File: src/rtl/fetch_stage_pkg.sv
// Uop: shared fetch-stage types and the common depth bound for in-flight plus buffered work.
package Uop;

    localparam int FETCH_DEPTH = 2;

    typedef struct packed {
        logic [31:0] pc;
        logic [31:0] enc;
        logic        fault;
    } fetch_t;

endpackage

File: src/rtl/fetch_stage_if.sv
// pipeline_if: valid/stall handshake between a producing stage and a consuming stage.
interface pipeline_if;

    logic valid;
    logic stall;

    modport Upstream (output valid, input stall);
    modport Downstream (input valid, output stall);

endinterface

File: src/rtl/fetch_stage_buffer.sv
// fetch_buffer: generic 2-entry synchronous FIFO; flush wins over push/pop, caller never overflows it.
module fetch_buffer #(
    parameter type T = logic [31:0]
) (
    input  logic       clk,
    input  logic       rst,
    input  logic       flush,
    input  logic       push,
    input  logic       pop,
    input  T           din,
    output T           head,
    output logic [1:0] count
);

    T     mem [2];
    logic rd;
    logic wr;

    assign head = mem[rd];

    // storage, pointers and occupancy; storage is left alone by flush since count gates its use
    always_ff @(posedge clk or negedge rst) begin
        if (!rst) begin
            mem   <= '{default: '0};
            rd    <= 1'b0;
            wr    <= 1'b0;
            count <= 2'd0;
        end else if (flush) begin
            rd    <= 1'b0;
            wr    <= 1'b0;
            count <= 2'd0;
        end else begin
            if (push) begin
                mem[wr] <= din;
                wr      <= ~wr;
            end
            if (pop) rd <= ~rd;
            count <= count + 2'(push) - 2'(pop);
        end
    end

endmodule

File: src/rtl/fetch_stage.sv
// fetch_stage: sequential-PC instruction fetch with two in-flight requests, a 2-entry uop buffer
// and execute redirects. Optional performance counters are built when FETCH_PERF_EN is defined.
module fetch_stage
    import Uop::*;
#(
    parameter logic [31:0] RESET_PC = 32'h0000_0000,
    parameter int          DEPTH    = FETCH_DEPTH
) (
    input  logic        clk,
    input  logic        rst,
    pipeline_if.Upstream d,
    output fetch_t      uopOut,
    output logic        imemReq,
    output logic [31:0] imemAddr,
    input  logic        imemReady,
    input  logic        imemRespValid,
    input  logic [31:0] imemRespData,
    input  logic        imemRespErr,
    input  logic        redirectValid,
    input  logic [31:0] redirectPc,
    output logic [31:0] perfStallCycles,
    output logic [31:0] perfEmptyCycles
);

    logic [31:0] pc;
    logic [1:0]  discard;
    logic [1:0]  outstanding;
    logic [1:0]  uop_count;
    logic [1:0]  pcq_count;
    logic [31:0] pcq_head;
    logic [2:0]  occupancy;
    logic        pop;
    logic        accept;
    logic        keep;
    logic        drop;
    fetch_t      uop_in;

    // requests still owed a response: live ones tracked by the pc queue plus those marked for discard
    assign outstanding = pcq_count + discard;
    assign pop         = d.valid && !d.stall;
    assign occupancy   = {1'b0, outstanding} + {1'b0, uop_count} - {2'b0, pop};
    assign imemReq     = rst && !redirectValid && (occupancy < 3'(DEPTH));
    assign imemAddr    = pc;
    assign accept      = imemReq && imemReady;
    assign keep        = imemRespValid && (discard == 2'd0);
    assign drop        = imemRespValid && (discard != 2'd0);
    assign uop_in      = {pcq_head, imemRespData, imemRespErr};
    assign d.valid     = uop_count != 2'd0;

    // fetch address and count of stale responses left over from a redirect
    always_ff @(posedge clk or negedge rst) begin
        if (!rst) begin
            pc      <= RESET_PC;
            discard <= 2'd0;
        end else if (redirectValid) begin
            pc      <= {redirectPc[31:2], 2'b00};
            discard <= outstanding - 2'(imemRespValid);
        end else begin
            if (accept) pc <= pc + 32'd4;
            if (drop) discard <= discard - 2'd1;
        end
    end

    fetch_buffer #(.T(logic [31:0])) pc_q (
        .clk   (clk),
        .rst   (rst),
        .flush (redirectValid),
        .push  (accept),
        .pop   (keep),
        .din   (pc),
        .head  (pcq_head),
        .count (pcq_count)
    );

    fetch_buffer #(.T(fetch_t)) uop_q (
        .clk   (clk),
        .rst   (rst),
        .flush (redirectValid),
        .push  (keep),
        .pop   (pop),
        .din   (uop_in),
        .head  (uopOut),
        .count (uop_count)
    );

`ifdef FETCH_PERF_EN
    // cycles where decode holds off a ready uop, and cycles with nothing to offer
    always_ff @(posedge clk or negedge rst) begin
        if (!rst) begin
            perfStallCycles <= 32'd0;
            perfEmptyCycles <= 32'd0;
        end else begin
            if (d.valid && d.stall) perfStallCycles <= perfStallCycles + 32'd1;
            if (!d.valid) perfEmptyCycles <= perfEmptyCycles + 32'd1;
        end
    end
`else
    assign perfStallCycles = 32'd0;
    assign perfEmptyCycles = 32'd0;
`endif

endmodule

File: src/flat_wrapper.sv
// flat-port wrapper written by rule: the top's interface ports become plain ports
module fetch_stage_flat import Uop::*;
#(
    parameter logic [31:0] RESET_PC = 32'h0000_0000,
    parameter int          DEPTH    = FETCH_DEPTH
)
  (clk, rst, uopOut, imemReq, imemAddr, imemReady, imemRespValid, imemRespData, imemRespErr, redirectValid, redirectPc, perfStallCycles, perfEmptyCycles, d_valid, d_stall);
  pipeline_if d_i ();
  input  logic clk;
  input  logic rst;
  output fetch_t uopOut;
  output logic imemReq;
  output logic [31:0] imemAddr;
  input  logic imemReady;
  input  logic imemRespValid;
  input  logic [31:0] imemRespData;
  input  logic imemRespErr;
  input  logic redirectValid;
  input  logic [31:0] redirectPc;
  output logic [31:0] perfStallCycles;
  output logic [31:0] perfEmptyCycles;
  output wire logic [$bits(d_i.valid)-1:0] d_valid;
  input wire logic [$bits(d_i.stall)-1:0] d_stall;
  assign d_valid = d_i.valid;
  assign d_i.stall = d_stall;
  fetch_stage #(.RESET_PC(RESET_PC), .DEPTH(DEPTH)) u_core (.clk(clk), .rst(rst), .d(d_i), .uopOut(uopOut), .imemReq(imemReq), .imemAddr(imemAddr), .imemReady(imemReady), .imemRespValid(imemRespValid), .imemRespData(imemRespData), .imemRespErr(imemRespErr), .redirectValid(redirectValid), .redirectPc(redirectPc), .perfStallCycles(perfStallCycles), .perfEmptyCycles(perfEmptyCycles));
endmodule
File: config.mk
export PLATFORM = asap7
export DESIGN_NAME = fetch_stage_flat
export DESIGN_NICKNAME = d
export VERILOG_FILES = /design/src/rtl/fetch_stage_pkg.sv /design/src/rtl/fetch_stage_if.sv /design/src/rtl/fetch_stage_buffer.sv /design/src/rtl/fetch_stage.sv /design/src/flat_wrapper.sv
export SDC_FILE = /design/constraint.sdc
export NUM_CORES = 1
export LEC_CHECK = 0
export BUFFER_PORTS_ARGS = -buffer_cell BUFx2_ASAP7_75t_R
export CAP_MARGIN = 20
export CORE_MARGIN = 0.5
export CORE_UTILIZATION = 56
export CORNER = BC
export CTS_CLUSTER_SIZE = 14
export DETAILED_ROUTE_END_ITERATION = 7
export GPL_TIMING_DRIVEN = 0
export HOLD_SLACK_MARGIN = 12.0
export PLACE_DENSITY = 0.92
export SETUP_SLACK_MARGIN = 10.0
export SYNTH_ARGS = -nofsm -noshare
export SYNTH_HDL_FRONTEND = slang
export SYNTH_HIERARCHICAL = 1
export SYNTH_MINIMUM_KEEP_SIZE = 0
export SYNTH_SLANG_ARGS = --single-unit
File: constraint.sdc
# times in ps, capacitances in fF
create_clock -name clk -period 500 [get_ports clk]
set_input_delay 75 -clock clk [delete_from_list [all_inputs] [get_ports clk]]
set_output_delay 75 -clock clk [all_outputs]
set_load 3 [all_outputs]
==> reports/metrics.yaml, run 1 <==
sta:
  period_needed_ps: 348
  relSlewSlack: 0.465
  finalMaxSlewViolations: 0
  skew_ps: 5.38
  fmax_mhz: 2880
  rsz0062_at_grt: "false"
  tightestPinTransition_ps: 171
  finalHoldViolCount: 0
  setup_ws_ps: 152
  finalCritPeriodShare: 0.696
  finalSetupViolCount: 0
synthesis:
  synth_comb_area_leader: "compound AO/OA/AOI/OAI gates"
  synth_top_area_share: 0.482
  synth_top_area_cell: "DFFASRHQNx1"
  yosys.area_share.simple: 0.184
  yosys_warnings: 35
  ys_top_cells_by_count: "DFFASRHQNx1 (234), NOR2x1 (202), INVx1 (157)"
  synth_compound_area_frac: 0.209
  synthXorXnorAreaFrac: 0.0123
  synth_flop_cell: "DFFASRHQNx1"
  ys_async_sr_fraction: 1.00
  yosysSeqAreaShare: 0.482
  synth.most_common_cell: "DFFASRHQNx1"
  synth-adder-area-share: 0
  syn_area_um2: 184
  ys_seq_elements: 234
  synthTopCellsByArea: "DFFASRHQNx1 (48%), NOR2x1 (9.6%), AO21x1 (6.6%)"
  synth_cells: 1322
  avgSynthCellArea_um2: 0.139
  synth_cell_types: 36
routing:
  wl_per_cell_um: 1.88
  drtIter0Drc: 441
  viasPerCell: 6.73
  first_pass_iters: 6
  wl_um: 3710
  drc: 0
  postRouteAntennaNets: 0
  vias: 13300
critical_path:
  crit_slowest_cell: "DFFASRHQNx1"
  slowest_delay_ps: 43
  worstPathCellList: "INVx1, XNOR2x2, OA21x2, OA21x2, OR5x1, INVx1, BUFx2"
  timing.rr.start: "u_core/pc_q/count[0]"
  critPathTopFamily: "buffers and inverters"
  end_kind: "output pin"
  crit_buf_inv: 3
  crit_start: "u_core/pc_q/count[0]"
  cp.required_ps: 425
  crit_arrival_ps: 273
  path_class: "register to output pin"
  cp_max_fo: 9
  worstSetupStartpointType: "register"
pwr:
  power_mw: 3.93
  leakagePower_nw: 111
  p_per_area_mw_per_mm2: 17700
  ir_worst_vdd_uv: 4070
clocking:
  clk_pin_slew_ps: 12
  cts_sinks: 234
  clkLatencyLatePin_ps: 72
  htree_levels: 1
  root_buffer: "BUFx4"
  cts_made_buffers: 27
  max-clock-path-buffers: 3
  cts_resized: 0
  cts_tree: "built"
layout:
  ff_latch_area_um2: 88.7
  final_util: 0.677
  diodes: 0
  nets: 1893
  drive_above_1_share: 0.336
  areaGrowthSynthToFinish_pct: 20.2
  fill_cells: 1604
  multi_input_area_um2: 74.6
place:
  gp_congestion: 0.568
  dp_hpwl_um: 2710
  pre_cts_ws_ps: 161
  numPortBuffers: 164
floorplanning:
  ios: 234
  core-area_um2: 327
  start_util: 0.563
  die_x_um: 19.1
  fp.dieArea_um2: 366
  die_h_um: 19.1
  core.rowCount: 67
global_route:
  grt_pass1_vias: 12100
  grt_pass1_wl_um: 5920
  overflow: 0
  grt_usage: 0.123
  grt_start_max_net_pins: 99
worst_hold_path:
  min_path_type: "primary input to register"
  min-delay-start: "imemRespData[0]"
status:
  status: "finished clean"
flow_run:
  cap_violations: 0
-- logic make-up (layout without fill, tap and decap cells) --
logic type,count (synthesis),count (layout)
AND/OR/NAND/NOR,380,380
flip-flops,234,234
other,4,304
AO/OA/AOI/OAI,385,385
buffers and inverters,305,522
XOR/XNOR,14,14
-- stage by stage --
| stage | std cells | hold slack, ps | TNS (ps) | area, µm² |
|---|---|---|---|---|
| floorplan | 1622 | 43.9 | 0 | 197 |
| global placement | 1920 | 45.8 | -7896 | 213 |
| detailed placement | 1923 | 46.2 | 0 | 214 |
| CTS | 1970 | 12.7 | 0 | 221 |
| global route | 1973 | 12.5 | 0 | 221 |
| finish | 1973 | 16.4 | 0 | 221 |
-- path summary, 6_finish.rpt --
path / cells after the start / slack, ps / to
worst max register to register: 10 / 170 / u_core/pc_q/mem[19]
worst min-delay path: 2 / 16 / u_core/uop_q/mem[66]
worst min register to register: 1 / 47 / u_core/imemAddr[2]
max in group asynchronous: 5 / 324 / u_core/uop_q/mem[11]
worst max-delay path: 7 / 152 / imemReq
min in group asynchronous: 3 / 26 / u_core/imemAddr[4]
-- routing by layer --
metal  routed length (µm)  share of wire  GRT usage
M6                      0              0          0
M7                      0              0          0
M2                   1190           0.32      0.299
M4                    515           0.14     0.0195
M5                    150          0.040     0.0301
M3                   1860           0.50      0.254
-- worst reg2reg max path: stages, from the launching register on --
cell         delay (ps)
DFFASRHQNx1          43
INVx1                29
INVx1                29
OA21x2               25
OR5x1                41
NOR2x1               21
BUFx2                35
AND3x2               29
BUFx12f              16
BUFx3                26
AO21x2               21
-- power breakdown --
group          total, mW  internal (mW)  leakage, nW  switching (mW)
registers           1.45           1.18         27.9           0.269
clock network      0.586          0.345         5.84           0.241
logic               1.89           1.00         76.9           0.888
-- flip-flops by register name, summed over array words and instances, names as in the netlist --
| register | count |
|---|---|
| u_core/pc_q/wr | 1 |
| u_core/imemAddr | 30 |
| u_core/pc_q/mem | 64 |
| u_core/pc_q/count | 2 |
| u_core/uop_q/rd | 1 |
| u_core/pc_q/rd | 1 |
| u_core/uop_q/wr | 1 |
| u_core/uop_q/count | 2 |
| u_core/discard | 2 |
| u_core/uop_q/mem | 130 |
-- layout by cell type (no fill, tap or decap), drive strengths merged --
master / Yosys / layout
AND2: 13 / 13
AND3: 8 / 8
AND4: 8 / 8
AO21: 234 / 234
AO22: 4 / 4
AO221: 14 / 14
AO222: 1 / 1
AO32: 14 / 14
AOI21: 1 / 1
BUF: 146 / 363
DFFASRHQN: 234 / 234
INV: 159 / 159
NAND2: 104 / 104
NOR2: 202 / 202
NOR3: 1 / 1
OA21: 109 / 109
OA211: 6 / 6
OAI21: 2 / 2
OR2: 10 / 10
OR3: 21 / 21
OR4: 6 / 6
OR5: 7 / 7
TIEHI: 3 / 234
TIELO: 1 / 70
XNOR2: 13 / 13
XOR2: 1 / 1
-- cell type report --
class                           count  area share
Buffer                            146      0.0620
Clock buffer                       46      0.0313
Inverter                          159      0.0317
Multi-Input combinational cell    779       0.337
Sequential cell                   234       0.401
Tap cell                          134      0.0176
Tie cell                          304      0.0601
Timing Repair Buffer              171      0.0599
-- timing repair --
action / CTS / global route
setup buffers: 0 / 0
endpoints found under the hold margin: 1 / 4
hold buffers: 1 / 3
Note: power is estimated with default switching activity, not from simulation.
==> run 2: changes to the inputs <==
- clock period: 500 -> 340 ps (I/O delays scaled with it)
==> run 2 against run 1 <==
Wire length is 7.1% higher. Combinational power is 49% higher. Clock power is 47% higher. Final cell count is 6.2% higher. Power is 48% higher. Clock skew is 0.35 ps higher. Sequential share of layout area is 1.5 points lower. Non-clock buffer count is 122 higher. Via count is 5.5% higher. Largest cell class unchanged.
==> reports/metrics.yaml, run 2 (same netlist as run 1, synthesis figures left out) <==
status:
  status: "finished clean"
sta:
  period_needed_ps: 323
  finalHoldViolCount: 0
  fin_tns_setup_ps: 0
  fmax_mhz: 3100
  finalCritPeriodShare: 0.949
  finalSetupViolCount: 0
  finalMaxSlewViolations: 0
  tightestPinTransition_ps: 157
  rsz0062_at_grt: "false"
  relSlewSlack: 0.508
  skew_ps: 5.73
floorplanning:
  die_h_um: 19.1
  ios: 234
  core.rowCount: 67
  core-area_um2: 327
  fp.dieArea_um2: 366
  start_util: 0.563
  die_x_um: 19.1
critical_path:
  path_class: "primary input to register"
  worstSetupStartpointType: "primary input"
  crit_arrival_ps: 378
  reg2reg_setup_slack_ps: 20
  ff2ff_path_depth: 10
  worstPathCellList: "BUFx2, BUFx2, BUFx5, BUFx2, BUFx16f, INVx1, OR5x1, NOR2x1, BUFx2, AND3x2, BUFx12f, BUFx3, AO21x2"
  cp_max_fo: 98
  r2r-end: "u_core/pc_q/mem[19]"
  crit_slowest_cell: "OR5x1"
  end_kind: "register"
  cp_common_cell: "BUFx2"
  timing.rr.start: "u_core/pc_q/count[0]"
  cp.required_ps: 396
  slowest_delay_ps: 42
clocking:
  max-clock-path-buffers: 3
  clkLatencyLatePin_ps: 73
  cts_sinks: 234
  htree_levels: 1
  clk_pin_slew_ps: 12
  root_buffer: "BUFx4"
  postCtsSetupBuffers: 0
  cts_tree: "built"
  cts_made_buffers: 27
place:
  gp_congestion: 0.568
  numPortBuffers: 164
  dp_hpwl_um: 2710
layout:
  regMostFlops: "u_core/uop_q/mem"
  largest_reg_flops: 130
  final_util: 0.704
  layout_common_cells: "BUFx2 (405), DFFASRHQNx1 (234), TIEHIx1 (234)"
  drive_above_1_share: 0.377
  areaGrowthSynthToFinish_pct: 25.0
  fill_cells: 1475
  diodes: 0
  nets: 2015
  final_common_cell: "BUFx2"
global_route:
  grt_usage: 0.131
  grt_pass1_wl_um: 6300
  grt_pass1_vias: 12900
  overflow: 0
  grt_start_max_net_pins: 99
worst_hold_path:
  hold_end: "u_core/imemAddr[24]"
  min-delay-start: "redirectPc[24]"
  whs_path_depth: 4
  min_path_type: "primary input to register"
flow_run:
  cap_violations: 0
routing:
  first_pass_iters: 5
  wl_um: 3980
  vias: 14000
  drc: 0
  postRouteAntennaNets: 0
  drtIter0Drc: 387
  wl_per_cell_um: 1.90
  viasPerCell: 6.68
pwr:
  power_switching_share: 0.358
  power_frac_seq: 0.367
  ir_worst_vdd_uv: 6230
  p_per_area_mw_per_mm2: 25300
  combPwrFrac: 0.485
  switching_power_mw: 2.08
  leakagePower_nw: 116
  pwr-share-clk: 0.148
  intPower_mw: 3.74
run 2: stage by stage:
stage	setup slack (ps)	hold WS, ps	power [mW]	std cells	area (µm²)
4_1_cts	12.6	12.1	5.81	2089	230
6_report	17.3	16.0	5.82	2095	230
3_3_place_gp	-237	45.8	4.88	1920	213
2_1_floorplan	48.4	34.1	4.36	1622	197
5_1_grt	12.6	12.5	6.00	2095	230
3_5_place_dp	17.2	46.2	4.92	1923	214
run 2: area by class of cell:
| type | instances | area, µm² | share of cell area |
|---|---|---|---|
| sequential | 234 | 88.7 | 0.385 |
| buffer | 146 | 13.7 | 0.0596 |
| clock buffer | 46 | 6.93 | 0.0301 |
| tie | 304 | 13.3 | 0.0577 |
| timing repair buffer | 293 | 22.1 | 0.0962 |
| inverter | 159 | 7.04 | 0.0306 |
| multi-input combinational | 779 | 74.6 | 0.324 |
| tap | 134 | 3.91 | 0.0170 |
run 2: critical path, delay by kind of cell:
family          cells  cell delay, ps
buf+inv             9             161
simple gates        3              90
compound gates      1              19
run 2: worst max-delay path by stage:
stage	startpoint	endpoint	slack (ps)	cells after the start
2_1_floorplan	u_core/pc_q/count[0]	u_core/pc_q/mem[0]	48	10
3_3_place_gp	rst	u_core/pc_q/mem[16]	-237	9
3_5_place_dp	u_core/pc_q/count[0]	u_core/pc_q/mem[20]	17	10
4_1_cts	u_core/pc_q/count[0]	u_core/pc_q/mem[21]	13	10
5_1_grt	u_core/pc_q/count[0]	u_core/pc_q/mem[19]	13	10
6_report	rst	u_core/pc_q/mem[19]	17	13
run 2: power groups by stage:
stage / logic, mW / registers, mW / clock network [mW]
2_1_floorplan: 2.25 / 2.11 / 0
3_3_place_gp: 2.73 / 2.15 / 0
3_5_place_dp: 2.77 / 2.15 / 0
4_1_cts: 2.81 / 2.13 / 0.865
5_1_grt: 2.94 / 2.16 / 0.899
6_report: 2.82 / 2.14 / 0.864
run 2: what timing repair did:
item                       in CTS  in global routing
hold buffers                  120                  6
setup endpoints to repair       0                 62
resized for setup               0                  1
hold endpoints to repair      192                  7
run 2: per-layer routing:
metal / up-vias / wire length, µm / track usage
M1: 5143 / - / -
M2: 7315 / 1230 / 0.306
M3: 1351 / 2030 / 0.282
M4: 194 / 555 / 0.0213
M5: 2 / 157 / 0.0298
M6: 0 / 0 / 0
M7: - / 0 / 0
==> run 3: changes to the inputs <==
- BUFFER_PORTS_ARGS: -buffer_cell BUFx2_ASAP7_75t_R -> not set
- DONT_BUFFER_PORTS: not set -> 1
- PLACE_DENSITY: 0.92 -> 0.74
==> run 3 against run 2 <==
Die area stayed put. Core utilization is 0.53 points lower. Critical endpoint is now u_core/pc_q/mem[13]. Critical path type is now register to register. Combinational power is 5% lower. Final cell count is 1.3% lower. Largest power group unchanged. Power is 1.5% lower. Critical path depth is 3 lower.
==> reports/metrics.yaml, run 3 (same netlist as run 1, synthesis figures left out) <==
status:
  status: "finished clean"
critical_path:
  cp.required_ps: 399
  slowest_delay_ps: 45
  worstSetupStartpointType: "register"
  ff2ff_path_depth: 10
  crit_start: "u_core/pc_q/count[0]"
  crit_arrival_ps: 378
  cp_max_fo: 15
  worstPathCellList: "INVx2, INVx1, OA21x2, OR5x1, NOR2x1, BUFx2, AND3x2, BUFx12f, BUFx3, AO21x2"
  crit_path_end: "u_core/pc_q/mem[13]"
  end_kind: "register"
  r2r-end: "u_core/pc_q/mem[13]"
  path_class: "register to register"
  timing.rr.start: "u_core/pc_q/count[0]"
  crit_slowest_cell: "DFFASRHQNx1"
  reg2reg_setup_slack_ps: 21
global_route:
  grtUsagem4: 0.0239
  use_m2: 0.308
  grt_usage: 0.128
  overflow: 0
  grt_pass1_wl_um: 6130
  m3_usage: 0.272
  grt_start_max_net_pins: 235
  grt_pass1_vias: 12300
  busiest_layer: "M2"
sta:
  rsz0062_at_grt: "false"
  fin_tns_setup_ps: 0
  finalMaxSlewViolations: 0
  finalHoldViolCount: 0
  period_needed_ps: 319
  finalSetupViolCount: 0
  tightestPinTransition_ps: 162
  skew_ps: 5.02
  relSlewSlack: 0.494
  finalCritPeriodShare: 0.938
  fmax_mhz: 3140
floorplanning:
  die_x_um: 19.1
  fp.dieArea_um2: 366
  core.rowCount: 67
  ios: 234
  core-area_um2: 327
  die_h_um: 19.1
  start_util: 0.563
layout:
  drive_above_1_share: 0.368
  fin_area_um2: 229
  fill_cells: 1642
  final_common_cell: "BUFx2"
  regMostFlops: "u_core/uop_q/mem"
  diodes: 0
  layout_common_cells: "BUFx2 (372), DFFASRHQNx1 (234), TIEHIx1 (234)"
  largest_reg_flops: 130
  nets: 1983
  areaGrowthSynthToFinish_pct: 24.1
routing:
  wl_per_cell_um: 1.94
  postRouteAntennaNets: 0
  drc: 0
  drtIter0Drc: 342
  vias: 13700
  first_pass_iters: 3
  viasPerCell: 6.63
  wl_um: 4000
flow_run:
  cap_violations: 0
clocking:
  root_buffer: "BUFx4"
  postCtsSetupBuffers: 0
  clkLatencyLatePin_ps: 73
  htree_levels: 1
  cts_sinks: 234
  cts_made_buffers: 28
  clk_pin_slew_ps: 12
  cts_tree: "built"
  max-clock-path-buffers: 3
pwr:
  leakagePower_nw: 115
  ir_worst_vdd_uv: 5750
  p_per_area_mw_per_mm2: 25100
worst_hold_path:
  min_path_type: "primary input to register"
place:
  dp_hpwl_um: 2550
  placed_cell_area_um2: 201
  gp_congestion: 0.563
  numPortBuffers: 0
run 3: cell types whose count changed in the layout (fill, tap and decap cells not counted), sizes merged:
cell / delta
INV: +1
BUF: -29
run 3: layout make-up:
cell class / instances / area (µm²) / share of cell area
Inverter: 159 / 7.04 / 0.0308
Clock buffer: 50 / 7.67 / 0.0336
Sequential cell: 234 / 88.7 / 0.388
Multi-Input combinational cell: 779 / 74.6 / 0.326
Tie cell: 304 / 13.3 / 0.0582
Timing Repair Buffer: 260 / 19.6 / 0.0855
Buffer: 146 / 13.7 / 0.0601
Tap cell: 134 / 3.91 / 0.0171
Clock inverter: 1 / 0.102 / 0.000447
run 3: metal layers:
metal / routed length (µm) / vias to the layer above
M6: 0 / 0
M3: 2020 / 1080
M4: 475 / 158
M2: 1380 / 7376
M7: 0 / -
M5: 127 / 2
M1: - / 5083
run 3: worst min path at each step:
stage	endpoint	slack, ps	depth (start not counted)	start
global route	u_core/uop_q/mem[96]	12	4	imemRespData[30]
detailed placement	u_core/uop_q/mem[89]	42	0	rst
finish	u_core/uop_q/mem[87]	17	4	imemRespData[21]
floorplan	u_core/discard[0]	34	0	rst
global placement	u_core/uop_q/mem[28]	42	0	rst
CTS	u_core/uop_q/mem[4]	12	4	imemRespData[3]
run 3: timing repair:
action	4_1_cts	5_1_grt
endpoints found under the hold margin	344	52
setup endpoints to repair	0	61
hold buffers	230	28
run 3: where the power goes:
part | internal [mW] | total, mW | leakage, nW | switching (mW)
Sequential | 1.74 | 2.13 | 27.9 | 0.395
Clock | 0.566 | 0.936 | 6.56 | 0.370
Combinational | 1.38 | 2.67 | 80.8 | 1.28
run 3: metrics by stage:
stage / hold slack [ps] / worst slack (ps) / total power, mW / cells / utilization
6_report: 17.1 / 21.2 / 5.73 / 2067 / 0.698
5_1_grt: 12.1 / 12.5 / 5.91 / 2067 / 0.698
4_1_cts: 12.0 / 10.6 / 5.72 / 2037 / 0.690
3_5_place_dp: 42.3 / 15.4 / 4.61 / 1756 / 0.615
3_3_place_gp: 42.0 / 15.9 / 4.58 / 1756 / 0.615
2_1_floorplan: 34.1 / 48.4 / 4.36 / 1622 / -
run 3: worst max-delay path: cells and delay by family, from the launching register on:
| kind | cells | cell delay [ps] |
|---|---|---|
| buffers and inverters | 5 | 113 |
| AND/OR/NAND/NOR | 3 | 90 |
| flip-flops | 1 | 45 |
| AO/OA/AOI/OAI | 2 | 42 |
